### config.mk
export PLATFORM = asap7
export DESIGN_NAME = online_div_seq_ctrl
export DESIGN_NICKNAME = d
export VERILOG_FILES = /design/src/rtl/odiv_pkg.sv /design/src/rtl/odiv_digit_counter.sv /design/src/rtl/online_div_seq_ctrl.sv
export SDC_FILE = /design/constraint.sdc
export NUM_CORES = 1
export LEC_CHECK = 0
export ABC_AREA = 1
export BUFFER_PORTS_ARGS = -buffer_cell BUFx2_ASAP7_75t_R
export CAP_MARGIN = 20
export CELL_PAD_IN_SITES_DETAIL_PLACEMENT = 0
export CELL_PAD_IN_SITES_GLOBAL_PLACEMENT = 1
export CORE_MARGIN = 1
export CORE_UTILIZATION = 43
export CORNER = BC
export DETAILED_ROUTE_END_ITERATION = 10
export PLACE_DENSITY = 0.79
export SYNTH_ARGS = -nofsm -noshare
export SYNTH_HDL_FRONTEND = slang
export SYNTH_SLANG_ARGS = --single-unit
### constraint.sdc
# times in ps, capacitances in fF
create_clock -name clk -period 250 [get_ports clk]
set_input_delay 75 -clock clk [delete_from_list [all_inputs] [get_ports clk]]
set_output_delay 75 -clock clk [all_outputs]
set_load 1 [all_outputs]
### src/rtl/odiv_pkg.sv
// Shared definitions for the online-division sequencer and the CA register block:
// sequencer state encoding, digit-counter width and default operand sizes.
package odiv_pkg;

  // Width of the digit index and of the CA alignment shift amount.
  localparam int CNT_W = 11;

  // Default operation size, shared with the CA register/RAM generator.
  localparam int ODIV_UNROLLING    = 64;
  localparam int ODIV_ONLINE_DELAY = 3;

  // Sequencer states (2-bit encoding).
  typedef enum logic [1:0] {
    ST_IDLE = 2'd0,
    ST_RUN  = 2'd1,
    ST_DONE = 2'd2
  } odiv_state_t;

endpackage : odiv_pkg

### src/rtl/odiv_digit_counter.sv
// Digit counter for the online-division sequencer.
// Holds the 11-bit digit index and registers the outputs derived from it
// (RAM address, CA shift amount, digit request, quotient-digit valid), so that
// every one of them lines up with the counter value it describes.
module odiv_digit_counter
  import odiv_pkg::*;
#(
  parameter int UNROLLING    = ODIV_UNROLLING,
  parameter int ONLINE_DELAY = ODIV_ONLINE_DELAY,
  parameter int ADDR_WIDTH   = 7
) (
  input  logic                  clk,
  input  logic                  asyn_reset,
  input  logic                  clear,        // next count is 0
  input  logic                  inc,          // next count is count+1 (ignored when clear)
  input  logic                  run_next,     // next cycle belongs to a RUN
  input  logic                  active_next,  // next cycle is an enabled (unstalled) RUN cycle
  output logic [CNT_W-1:0]      count,
  output logic [ADDR_WIDTH-1:0] accum,
  output logic [CNT_W-1:0]      shift_cnt,
  output logic                  digit_req,
  output logic                  out_valid,
  output logic                  last,         // current count is the final digit index
  output logic                  zero_next     // next count is 0
);

  localparam logic [CNT_W-1:0] LAST_CNT = CNT_W'(UNROLLING + ONLINE_DELAY - 1);
  localparam logic [CNT_W-1:0] UNROLL   = CNT_W'(UNROLLING);
  localparam logic [CNT_W-1:0] UNROLL_1 = CNT_W'(UNROLLING - 1);
  localparam logic [CNT_W-1:0] DELAY    = CNT_W'(ONLINE_DELAY);
  localparam logic [CNT_W-1:0] ONE      = CNT_W'(1);

  logic [CNT_W-1:0]      count_reg;
  logic [CNT_W-1:0]      count_next;
  logic [ADDR_WIDTH-1:0] accum_reg;
  logic [CNT_W-1:0]      shift_cnt_reg;
  logic [CNT_W-1:0]      shift_cnt_next;
  logic                  digit_req_reg;
  logic                  out_valid_reg;

  // Next digit index: clear wins over increment, otherwise hold.
  always_comb begin
    count_next = count_reg;
    if (clear) begin
      count_next = '0;
    end else if (inc) begin
      count_next = count_reg + ONE;
    end
  end

  // CA alignment shift counts down from UNROLLING-1 and saturates at 0 once the
  // input digits are exhausted; outside RUN it reads 0.
  always_comb begin
    shift_cnt_next = '0;
    if (run_next && (count_next < UNROLL)) begin
      shift_cnt_next = UNROLL_1 - count_next;
    end
  end

  // Counter and its derived outputs, registered together.
  always_ff @(posedge clk or posedge asyn_reset) begin
    if (asyn_reset) begin
      count_reg     <= '0;
      accum_reg     <= '0;
      shift_cnt_reg <= '0;
      digit_req_reg <= 1'b0;
      out_valid_reg <= 1'b0;
    end else begin
      count_reg     <= count_next;
      accum_reg     <= count_next[ADDR_WIDTH-1:0];
      shift_cnt_reg <= shift_cnt_next;
      digit_req_reg <= active_next && (count_next < UNROLL);
      out_valid_reg <= active_next && (count_next >= DELAY);
    end
  end

  assign count     = count_reg;
  assign accum     = accum_reg;
  assign shift_cnt = shift_cnt_reg;
  assign digit_req = digit_req_reg;
  assign out_valid = out_valid_reg;
  assign last      = (count_reg == LAST_CNT);
  assign zero_next = (count_next == '0);

endmodule : odiv_digit_counter

### src/rtl/online_div_seq_ctrl.sv
// Sequencer for one online-division operation.
// Drives the CA register/RAM generator controls (enable, refresh, accum, counter,
// shift_cnt), frames the digit streams (digit_req, out_valid) and provides the
// start/busy/done handshake. All outputs are registered.
// Optional feature macro: ODIV_SEQ_STALL_EN adds a stall input that freezes the
// sequence for as long as it is held; without it RUN lasts exactly
// UNROLLING+ONLINE_DELAY cycles.
// asyn_reset must also reset the CA datapath so both sides restart together.
module online_div_seq_ctrl
  import odiv_pkg::*;
#(
  parameter int UNROLLING    = ODIV_UNROLLING,
  parameter int ONLINE_DELAY = ODIV_ONLINE_DELAY,
  parameter int ADDR_WIDTH   = 7
) (
  input  logic                  clk,
  input  logic                  asyn_reset,
  input  logic                  start,
  input  logic                  abort,
`ifdef ODIV_SEQ_STALL_EN
  input  logic                  stall,
`endif
  output logic                  enable,
  output logic                  refresh,
  output logic [ADDR_WIDTH-1:0] accum,
  output logic [CNT_W-1:0]      counter,
  output logic [CNT_W-1:0]      shift_cnt,
  output logic                  digit_req,
  output logic                  out_valid,
  output logic                  busy,
  output logic                  done
);

  odiv_state_t state_reg;
  odiv_state_t state_next;

  logic enable_reg;
  logic refresh_reg;
  logic busy_reg;
  logic done_reg;

  logic stall_int;
  logic cnt_clear;
  logic cnt_inc;
  logic cnt_last;
  logic cnt_zero_next;
  logic run_next;
  logic active_next;

`ifdef ODIV_SEQ_STALL_EN
  assign stall_int = stall;
`else
  assign stall_int = 1'b0;
`endif

  // Next-state and counter control. The current cycle advances the digit index
  // only when it was enabled; a stalled cycle leaves everything in place.
  always_comb begin
    state_next = state_reg;
    cnt_clear  = 1'b0;
    cnt_inc    = 1'b0;
    unique case (state_reg)
      ST_IDLE: begin
        cnt_clear = 1'b1;
        if (start && !abort) begin
          state_next = ST_RUN;
        end
      end
      ST_RUN: begin
        if (abort) begin
          state_next = ST_IDLE;
          cnt_clear  = 1'b1;
        end else if (enable_reg && cnt_last) begin
          state_next = ST_DONE;
          cnt_clear  = 1'b1;
        end else begin
          cnt_inc = enable_reg;
        end
      end
      ST_DONE: begin
        state_next = ST_IDLE;
        cnt_clear  = 1'b1;
      end
      default: begin
        state_next = ST_IDLE;
        cnt_clear  = 1'b1;
      end
    endcase
  end

  // A RUN cycle is enabled unless stall is sampled high at the edge that starts it.
  assign run_next    = (state_next == ST_RUN);
  assign active_next = run_next && !stall_int;

  // Digit index plus its derived outputs.
  odiv_digit_counter #(
    .UNROLLING    (UNROLLING),
    .ONLINE_DELAY (ONLINE_DELAY),
    .ADDR_WIDTH   (ADDR_WIDTH)
  ) u_digit_counter (
    .clk         (clk),
    .asyn_reset  (asyn_reset),
    .clear       (cnt_clear),
    .inc         (cnt_inc),
    .run_next    (run_next),
    .active_next (active_next),
    .count       (counter),
    .accum       (accum),
    .shift_cnt   (shift_cnt),
    .digit_req   (digit_req),
    .out_valid   (out_valid),
    .last        (cnt_last),
    .zero_next   (cnt_zero_next)
  );

  // FSM state and registered control outputs. refresh marks the first enabled
  // cycle at digit 0; stalled cycles at digit 0 simply push it later, and once
  // digit 0 is consumed the index never returns to 0 within the operation.
  always_ff @(posedge clk or posedge asyn_reset) begin
    if (asyn_reset) begin
      state_reg   <= ST_IDLE;
      enable_reg  <= 1'b0;
      refresh_reg <= 1'b0;
      busy_reg    <= 1'b0;
      done_reg    <= 1'b0;
    end else begin
      state_reg   <= state_next;
      enable_reg  <= active_next;
      refresh_reg <= active_next && cnt_zero_next;
      busy_reg    <= run_next;
      done_reg    <= (state_next == ST_DONE);
    end
  end

  assign enable  = enable_reg;
  assign refresh = refresh_reg;
  assign busy    = busy_reg;
  assign done    = done_reg;

endmodule : online_div_seq_ctrl

Word-level counts from Yosys, hierarchy flattened

Cells that the tools add are included.

Register bits after elaboration: 36
Logic and storage cells: 38

Reductions and logical operators: 8
Equality and inequality tests: 4
$add $sub $neg: 2
Muxes and demuxes: 13
$lt $le $gt $ge: 2

Operators by type and width:

| cell                  | count |
|---|---|
| $mux 11               | 3 |
| $add 11x1->11 const B | 1 |
| $eq 11x7->1 const B   | 1 |
| $ge 11x2->1 const B   | 1 |
| $logic_not 11->1      | 1 |
| $lt 11x7->1 const B   | 1 |
| $sub 6x11->11 const A | 1 |
| $mux 1                | 6 |
| $mux 2                | 3 |
| $logic_and 1x1->1     | 5 |
| $eq 2x1->1 const B    | 2 |
| $pmux 2 s2            | 1 |
| $eq 2x2->1 const B    | 1 |
| $logic_not 2->1       | 1 |
| $logic_not 1->1       | 1 |

Longest topological paths before layout

Gate-level depths: netlist of run 1.

Word-level depth: 10
Gate-level depth with buffers: 11

Cells and area by module

Synthesis of run 1 repeated with hierarchy kept, for this count alone.

Cells, all modules: 162
Area, all modules: 21.360 um^2

Modules (own cells, without submodules):

| module              | area an instance (um^2) | cells each | seq. area each (um^2) | instances |
|---|---|---|---|---|
| odiv_digit_counter  | 18.969                  | 143        | 7.203                 | 1 |
| online_div_seq_ctrl | 2.391                   | 19         | 1.137                 | 1 |

Worst setup path before layout of run 1

No wires, ideal clock.

Kind: input port to flip-flop
Start point: in abort
End point: reg u_digit_counter.shift_cnt_reg[0], in the netlist u_digit_counter.shift_cnt[0]
Path buffers: 0
Required time: 234.6 ps
Data arrival time: 199.6 ps
Setup slack: 35.0 ps
Cell stages on the path: 8
Path through: INVx1 AND3x2 INVx2 AOI21x1 NOR2x1 INVx3 NAND2x2 NOR3x1

Longest elaborated chain between the ends: 7
Elaborated cells between the ends (all ways): 16
Those cells by class: add/sub: 1; order compare: 1; eq/ne: 1; mux: 10; reduce/logical: 3

RTL lines:

| what                                  | line                      | text |
|---|---|---|
| from (decl)                           | online_div_seq_ctrl.sv:19 | `input logic abort,` |
| $logic_not 1->1                       | online_div_seq_ctrl.sv:65 | `if (start && !abort) begin` |
| $logic_and 1x1->1                     | online_div_seq_ctrl.sv:65 |  |
| $mux 2                                | online_div_seq_ctrl.sv:65 |  |
| $pmux 2 s2 (*)                        | online_div_seq_ctrl.sv:62 | `unique case (state_reg)` |
| $eq 2x1->1 (*)                        | online_div_seq_ctrl.sv:92 | `assign run_next = (state_next == ST_RUN);` |
| net active_next                       | online_div_seq_ctrl.sv:48 | `logic active_next;` |
| $logic_and 1x1->1 (*)                 | odiv_digit_counter.sv:55  | `if (run_next && (count_next < UNROLL)) begin` |
| $mux 11 (*)                           | odiv_digit_counter.sv:55  |  |
| net u_digit_counter.shift_cnt_next[0] | odiv_digit_counter.sv:37  | `logic [CNT_W-1:0] shift_cnt_next;` |
| to (signal assigned)                  | odiv_digit_counter.sv:71  | `shift_cnt_reg <= shift_cnt_next;` |
| to (decl)                             | odiv_digit_counter.sv:36  | `logic [CNT_W-1:0] shift_cnt_reg;` |

The timed path passes the listed nets; every way through them passes the cells marked *.

Worst setup path in the final report of run 1

Start point: reg u_digit_counter.count_reg[2], in the netlist u_digit_counter.count[2]
End point: out counter[2]

RTL lines:

| what                   | line                      | text |
|---|---|---|
| from (decl)            | odiv_digit_counter.sv:33  | `logic [CNT_W-1:0] count_reg;` |
| from (signal assigned) | odiv_digit_counter.sv:69  | `count_reg <= count_next;` |
| to (decl)              | online_div_seq_ctrl.sv:26 | `output logic [CNT_W-1:0] counter,` |

No word-level cell between the ends.

==> flow_metrics.env, run 1 <==
export IMPL_rsz0062_at_grt="false"
export IMPL_drc=0
export IMPL_dp_cells=283
export IMPL_htree_levels=1
export IMPL_clockPowerShare=0.302
export IMPL_synthesis_instances=183
export IMPL_largest_reg_flops=11
export IMPL_synth_comb_area_leader="simple AND/OR/NAND/NOR gates"
export IMPL_internal_power_uw=130.4
export IMPL_finClkSkew_ps=3.225
export IMPL_postLayoutSetupSlackWorst_ps=22.67
export IMPL_grt_remaining_overflow=0
export IMPL_maxCapViolCount=0
export IMPL_clock_sinks=22
export IMPL_synth_commonest_cells="30 x INVx1, 25 x NOR2x1, 22 x DFFASRHQNx1"
export IMPL_cp_max_fo=4
export IMPL_crit_type="reg -> out"
export IMPL_cp_required_ps=175
export IMPL_yosys_area_share_xor_xnor=0.02000
export IMPL_start_kind="flip-flop"
export IMPL_postCtsSetupBuffers=0
export IMPL_synth_distinct_cells=27
export IMPL_post_cts_resized=0
export IMPL_total_leakage_power_nw=13.96
export IMPL_grt_pass1_wl_um=660
export IMPL_hp_class="reg -> reg"
export IMPL_ys_async_sr_fraction=1.000
export IMPL_core_area_um2=54.33
export IMPL_p_sw_uw=79.11
export IMPL_synth_top_area_cell="DFFASRHQNx1"
export IMPL_vias=1486
export IMPL_worst_slew_pin_slew_ps=133.4
export IMPL_seq_power_share=0.453
export IMPL_clkTransAtPathRegs_ps=30
export IMPL_drtIter0Drc=18
export IMPL_ant_nets=0
export IMPL_clockRootBuffer="BUFx2"
export IMPL_grt_pass1_vias=1444
export IMPL_synth_flop_cell="DFFASRHQNx1"
export IMPL_numPortBuffers=33
export IMPL_outcome="finished clean"
export IMPL_num_rows=27
export IMPL_synth_simple_area_share=0.3812
export IMPL_dp_hpwl_um=335.3
export IMPL_wl_um=398
export IMPL_grt_use_total=0.05916
export IMPL_clkLatencyLatePin_ps=36
export IMPL_yosysWarnings=1
export IMPL_final_hold_viol_count=0
export IMPL_synth_compound_area_frac=0.08606
export IMPL_drive_above_1_share=0.3219
export IMPL_clock_path_buffers=2
export IMPL_synth_most_common_cell="INVx1"
export IMPL_dp_slack_ps=12.62
export IMPL_p_sw_frac=0.3776
export IMPL_endpoint_kind="primary output"
export IMPL_antenna_cells=0
export IMPL_fin_cells=287
export IMPL_postSynthRegisterBits=22
export IMPL_ir_worst_vdd_uv=2194
export IMPL_synthTopCellsByArea="DFFASRHQNx1 35%, NOR2x1 9.1%, NOR3x1 8.0%, NAND2x1 6.2%, INVx1 5.5%"
export IMPL_seq_area_frac_synth=0.3467
export IMPL_period_needed_ps=227.3
export IMPL_finalSetupViolCount=0
export IMPL_first_pass_iters=2
export IMPL_ios=39
export IMPL_cts_buffers=3
export IMPL_vias_per_cell=5.178
export IMPL_detail_route_wl_per_cell_um=1.387
export IMPL_postCtsHoldBufs=0
export IMPL_cts_tree="done"
export IMPL_syn_area_um2=24.06
export IMPL_maxSlewViolCount=0
export IMPL_fmax_ghz=4.399
export IMPL_synth_top_area_share=0.3467
export IMPL_dieWidth_um=9.479
export IMPL_fillCellCount=323
export IMPL_avgSynthCellArea_um2=0.1315
export IMPL_place_gp_congestion=0.4984
export IMPL_arrival_ps=152
export IMPL_timing_hold_ws_ps=64.31
export IMPL_pwr_share_comb=0.246
export IMPL_grt_max_degree=23
export IMPL_fin_tns_setup_ps=0
export IMPL_relSlewSlack=0.5833
export IMPL_die_h_um=9.479
export IMPL_start_util=0.4428
export IMPL_synthToLayoutAreaGrowth_pct=17.15
export IMPL_final_nets=238
export IMPL_die_area_um2=89.85
export IMPL_synthAdderAreaFrac=0
export IMPL_power_density_nw_per_um2=7433
export IMPL_fin_crit_sh=0.9093
==> kinds of logic (layout without fill, tap and decap cells) <==
group	after synthesis	in the layout
buffers and inverters	59	84
AO/OA/AOI/OAI	18	18
XOR/XNOR	3	3
other	2	27
AND/OR/NAND/NOR	79	79
flip-flops	22	22
==> path summary, 6_finish.rpt <==
path | from | endpoint | slack, ps | depth (start not counted)
worst max-delay path | u_digit_counter.count[2]$_DFF_PP0_ | counter[2] | 23 | 3
worst min-delay path | done$_DFF_PP0_ | done$_DFF_PP0_ | 64 | 2
worst max register to register | u_digit_counter.count[8]$_DFF_PP0_ | u_digit_counter.shift_cnt[4]$_DFF_PP0_ | 28 | 9
worst min register to register | done$_DFF_PP0_ | done$_DFF_PP0_ | 64 | 2
max in group asynchronous | asyn_reset | u_digit_counter.count[1]$_DFF_PP0_ | 161 | 2
min in group asynchronous | asyn_reset | u_digit_counter.shift_cnt[5]$_DFF_PP0_ | 66 | 2
==> power groups by stage <==
stage               sequential [mW]  combinational [mW]  clock [mW]
global placement             0.0976              0.0516           0
detailed placement           0.0976              0.0518           0
global route                 0.0952              0.0546      0.0674
CTS                          0.0948              0.0519      0.0647
finish                       0.0948              0.0515      0.0632
floorplan                    0.0976              0.0418           0
==> critical path, stage by stage, from the launching register on <==
cell	delay, ps
DFFASRHQNx1	62
BUFx3	25
INVx1	12
BUFx2	16
==> metrics by stage <==
step | util | cell area [µm²] | total power, mW
finish | 0.5188 | 28.18 | 0.2095
global route | 0.5188 | 28.18 | 0.2172
CTS | 0.5188 | 28.18 | 0.2115
detailed placement | 0.5134 | 27.89 | 0.1493
global placement | 0.5134 | 27.89 | 0.1492
floorplan | - | 25.15 | 0.1394
==> layout by cell type (no fill, tap or decap) <==
master / n
INVx3: 4
INVx2: 4
INVx4: 1
DFFASRHQNx1: 22
TIEHIx1: 22
NOR2x2: 5
NAND2x1: 17
TIELOx1: 5
XOR2x2: 3
NAND3x1: 6
INVx1: 30
NAND2x2: 6
AND2x4: 1
BUFx2: 36
NOR2x1: 25
BUFx3: 8
AOI21x1: 8
AND3x1: 1
OAI21x1: 8
OA21x2: 2
NOR3x1: 12
AND2x2: 2
INVx6: 1
NAND3x2: 1
AND3x2: 1
AND4x1: 2
==> area by class of cell <==
| type | count | area, µm² | area share |
|---|---|---|---|
| clock inverters | 1 | 0.07290 | 0.002587 |
| inverters | 39 | 1.968 | 0.06984 |
| well taps | 54 | 1.575 | 0.05587 |
| multi-input cells | 100 | 11.72 | 0.4159 |
| clock buffers | 3 | 0.2187 | 0.007760 |
| tie cells | 27 | 1.181 | 0.04190 |
| flip-flops and latches | 22 | 8.340 | 0.2959 |
| repair buffers | 41 | 3.106 | 0.1102 |
==> metal layers <==
| layer | part of all wire | wire [µm] | global-route usage | up-vias |
|---|---|---|---|---|
| M6 | 0 | 0 | 0 | 0 |
| M2 | 0.40 | 158 | 0.1355 | 809 |
| M7 | 0 | 0 | 0 | - |
| M1 | - | - | - | 602 |
| M3 | 0.47 | 187 | 0.1095 | 56 |
| M4 | 0.085 | 34 | 0.01943 | 19 |
| M5 | 0.043 | 17 | 0.02610 | 0 |
No activity file was read; power rests on OpenSTA's default activity.
==> run 2, diff against run 1 <==
CORE_MARGIN = 0.5   (was 1)
==> run 2 against run 1 <==
Net effect:
- largest cell class unchanged
- cell count grew 0.35%
- highest routed layer unchanged
- design area increased by 0.31%
- core utilization up 0.54 points
- register-to-register slack got worse by 3 ps
- largest power group unchanged
- clock power barely moved
- sequential power is 1% higher
- combinational power shrank 0.8%
- sequential share of layout area is 0.092 points lower
- global-route usage grew 1.5 points
- non-clock buffer count is 1 higher
- fmax is 0.79% lower
- clock skew about the same
==> flow_metrics.env, run 2 (same netlist as run 1, synthesis figures left out) <==
export IMPL_dp_slack_ps=12.11
export IMPL_crit_type="reg -> out"
export IMPL_post_route_util=0.5242
export IMPL_start_util=0.4461
export IMPL_detail_route_wl_per_cell_um=1.368
export IMPL_largest_reg_flops=11
export IMPL_vias=1493
export IMPL_vias_per_cell=5.184
export IMPL_cp_max_fo=5
export IMPL_numPortBuffers=33
export IMPL_postCtsSetupBuffers=0
export IMPL_maxSlewViolCount=0
export IMPL_dp_hpwl_um=328.8
export IMPL_synthToLayoutAreaGrowth_pct=17.52
export IMPL_start_kind="flip-flop"
export IMPL_clock_sinks=22
export IMPL_m2Wirelength_um=161
export IMPL_total_leakage_power_nw=14.08
export IMPL_worst_slew_pin_slew_ps=141.4
export IMPL_hp_class="reg -> reg"
export IMPL_grt_pass1_vias=1433
export IMPL_place_gp_congestion=0.5063
export IMPL_ir_worst_vdd_uv=1892
export IMPL_wl_m3_um=200
export IMPL_rsz0062_at_grt="false"
export IMPL_first_pass_iters=1
export IMPL_relSlewSlack=0.5582
export IMPL_post_cts_resized=0
export IMPL_dr_wl_m4_um=17
export IMPL_clock_path_buffers=2
export IMPL_ant_nets=0
export IMPL_fin_tns_setup_ps=0
export IMPL_wl_um=394
export IMPL_htree_levels=1
export IMPL_postCtsHoldBufs=0
export IMPL_die_area_um2=71.89
export IMPL_num_rows=27
export IMPL_finalSetupViolCount=0
export IMPL_drive_above_1_share=0.3248
export IMPL_finClkSkew_ps=3.221
export IMPL_die_h_um=8.479
export IMPL_fmax_ghz=4.364
export IMPL_cts_tree="done"
export IMPL_period_needed_ps=229.1
export IMPL_dieWidth_um=8.479
export IMPL_final_nets=239
export IMPL_maxCapViolCount=0
export IMPL_outcome="finished clean"
export IMPL_cp_required_ps=175
export IMPL_drtIter0Drc=0
export IMPL_clkLatencyLatePin_ps=36
export IMPL_fin_crit_sh=0.9166
export IMPL_postLayoutSetupSlackWorst_ps=20.86
export IMPL_grt_remaining_overflow=0
export IMPL_final_hold_viol_count=0
export IMPL_power_density_nw_per_um2=7428
export IMPL_clkTransAtPathRegs_ps=30
export IMPL_ios=39
export IMPL_clockRootBuffer="BUFx2"
export IMPL_core_area_um2=53.93
export IMPL_mostFrequentLayoutCell="BUFx2"
export IMPL_antenna_cells=0
export IMPL_grt_use_total=0.07374
export IMPL_drc=0
export IMPL_endpoint_kind="primary output"
export IMPL_grt_max_degree=23
export IMPL_grt_pass1_wl_um=626
export IMPL_most_common_layout_cells="36 x BUFx2, 30 x INVx1, 25 x NOR2x1"
export IMPL_arrival_ps=154
export IMPL_cts_buffers=3
-- run 2: changes by cell type in the layout (fill, tap and decap cells not counted), sizes merged --
cell	previous run	this run
BUF	44	45
-- run 2: per-stage QoR --
step                      instances  hold WS, ps  power (mW)  area [µm²]
after floorplan                 208        60.22      0.1394       25.15
after global placement          284        63.78      0.1501       27.98
final                           288        64.64      0.2100       28.27
after CTS                       288        64.20      0.2116       28.27
after global routing            288        63.99      0.2180       28.27
after detailed placement        284        62.86      0.1502       27.98
-- run 2: metal layers --
metal  track usage  vias to the layer above  part of all wire
M4         0.01435                       27             0.043
M6               0                        0                 0
M5         0.02372                        0             0.038
M7               0                        -                 0
M1               -                      604                 -
M3          0.1523                       52              0.51
M2          0.1675                      810              0.41
-- run 2: critical path: stages, from the launching register on --
cell         delay (ps)
DFFASRHQNx1          65
BUFx3                24
INVx1                11
BUFx2                16
-- run 2: area by class of cell --
class	instances	area (µm²)
repair buffers	42	3.193
inverters	39	1.968
tie cells	27	1.181
flip-flops and latches	22	8.340
clock buffers	3	0.2187
clock inverters	1	0.07290
multi-input cells	100	11.72
fillers	339	25.66
well taps	54	1.575
-- run 2: path summary, 6_finish.rpt --
kind                                                          from                                     end  slack (ps)  depth (start not counted)
worst max-delay path            u_digit_counter.count[2]$_DFF_PP0_                              counter[2]          21                          3
worst min-delay path                                done$_DFF_PP0_                          done$_DFF_PP0_          65                          2
worst max register to register  u_digit_counter.count[0]$_DFF_PP0_  u_digit_counter.shift_cnt[1]$_DFF_PP0_          24                          9
worst min register to register                      done$_DFF_PP0_                          done$_DFF_PP0_          65                          2
max in group asynchronous                               asyn_reset      u_digit_counter.count[2]$_DFF_PP0_         156                          2
min in group asynchronous                               asyn_reset     u_digit_counter.out_valid$_DFF_PP0_          67                          2
-- run 2: power breakdown --
group	switching (mW)	internal [mW]	total (mW)
Sequential	0.00434	0.0917	0.0960
Clock	0.0441	0.0188	0.0629
Combinational	0.0306	0.0205	0.0511
Total	0.0790	0.131	0.210
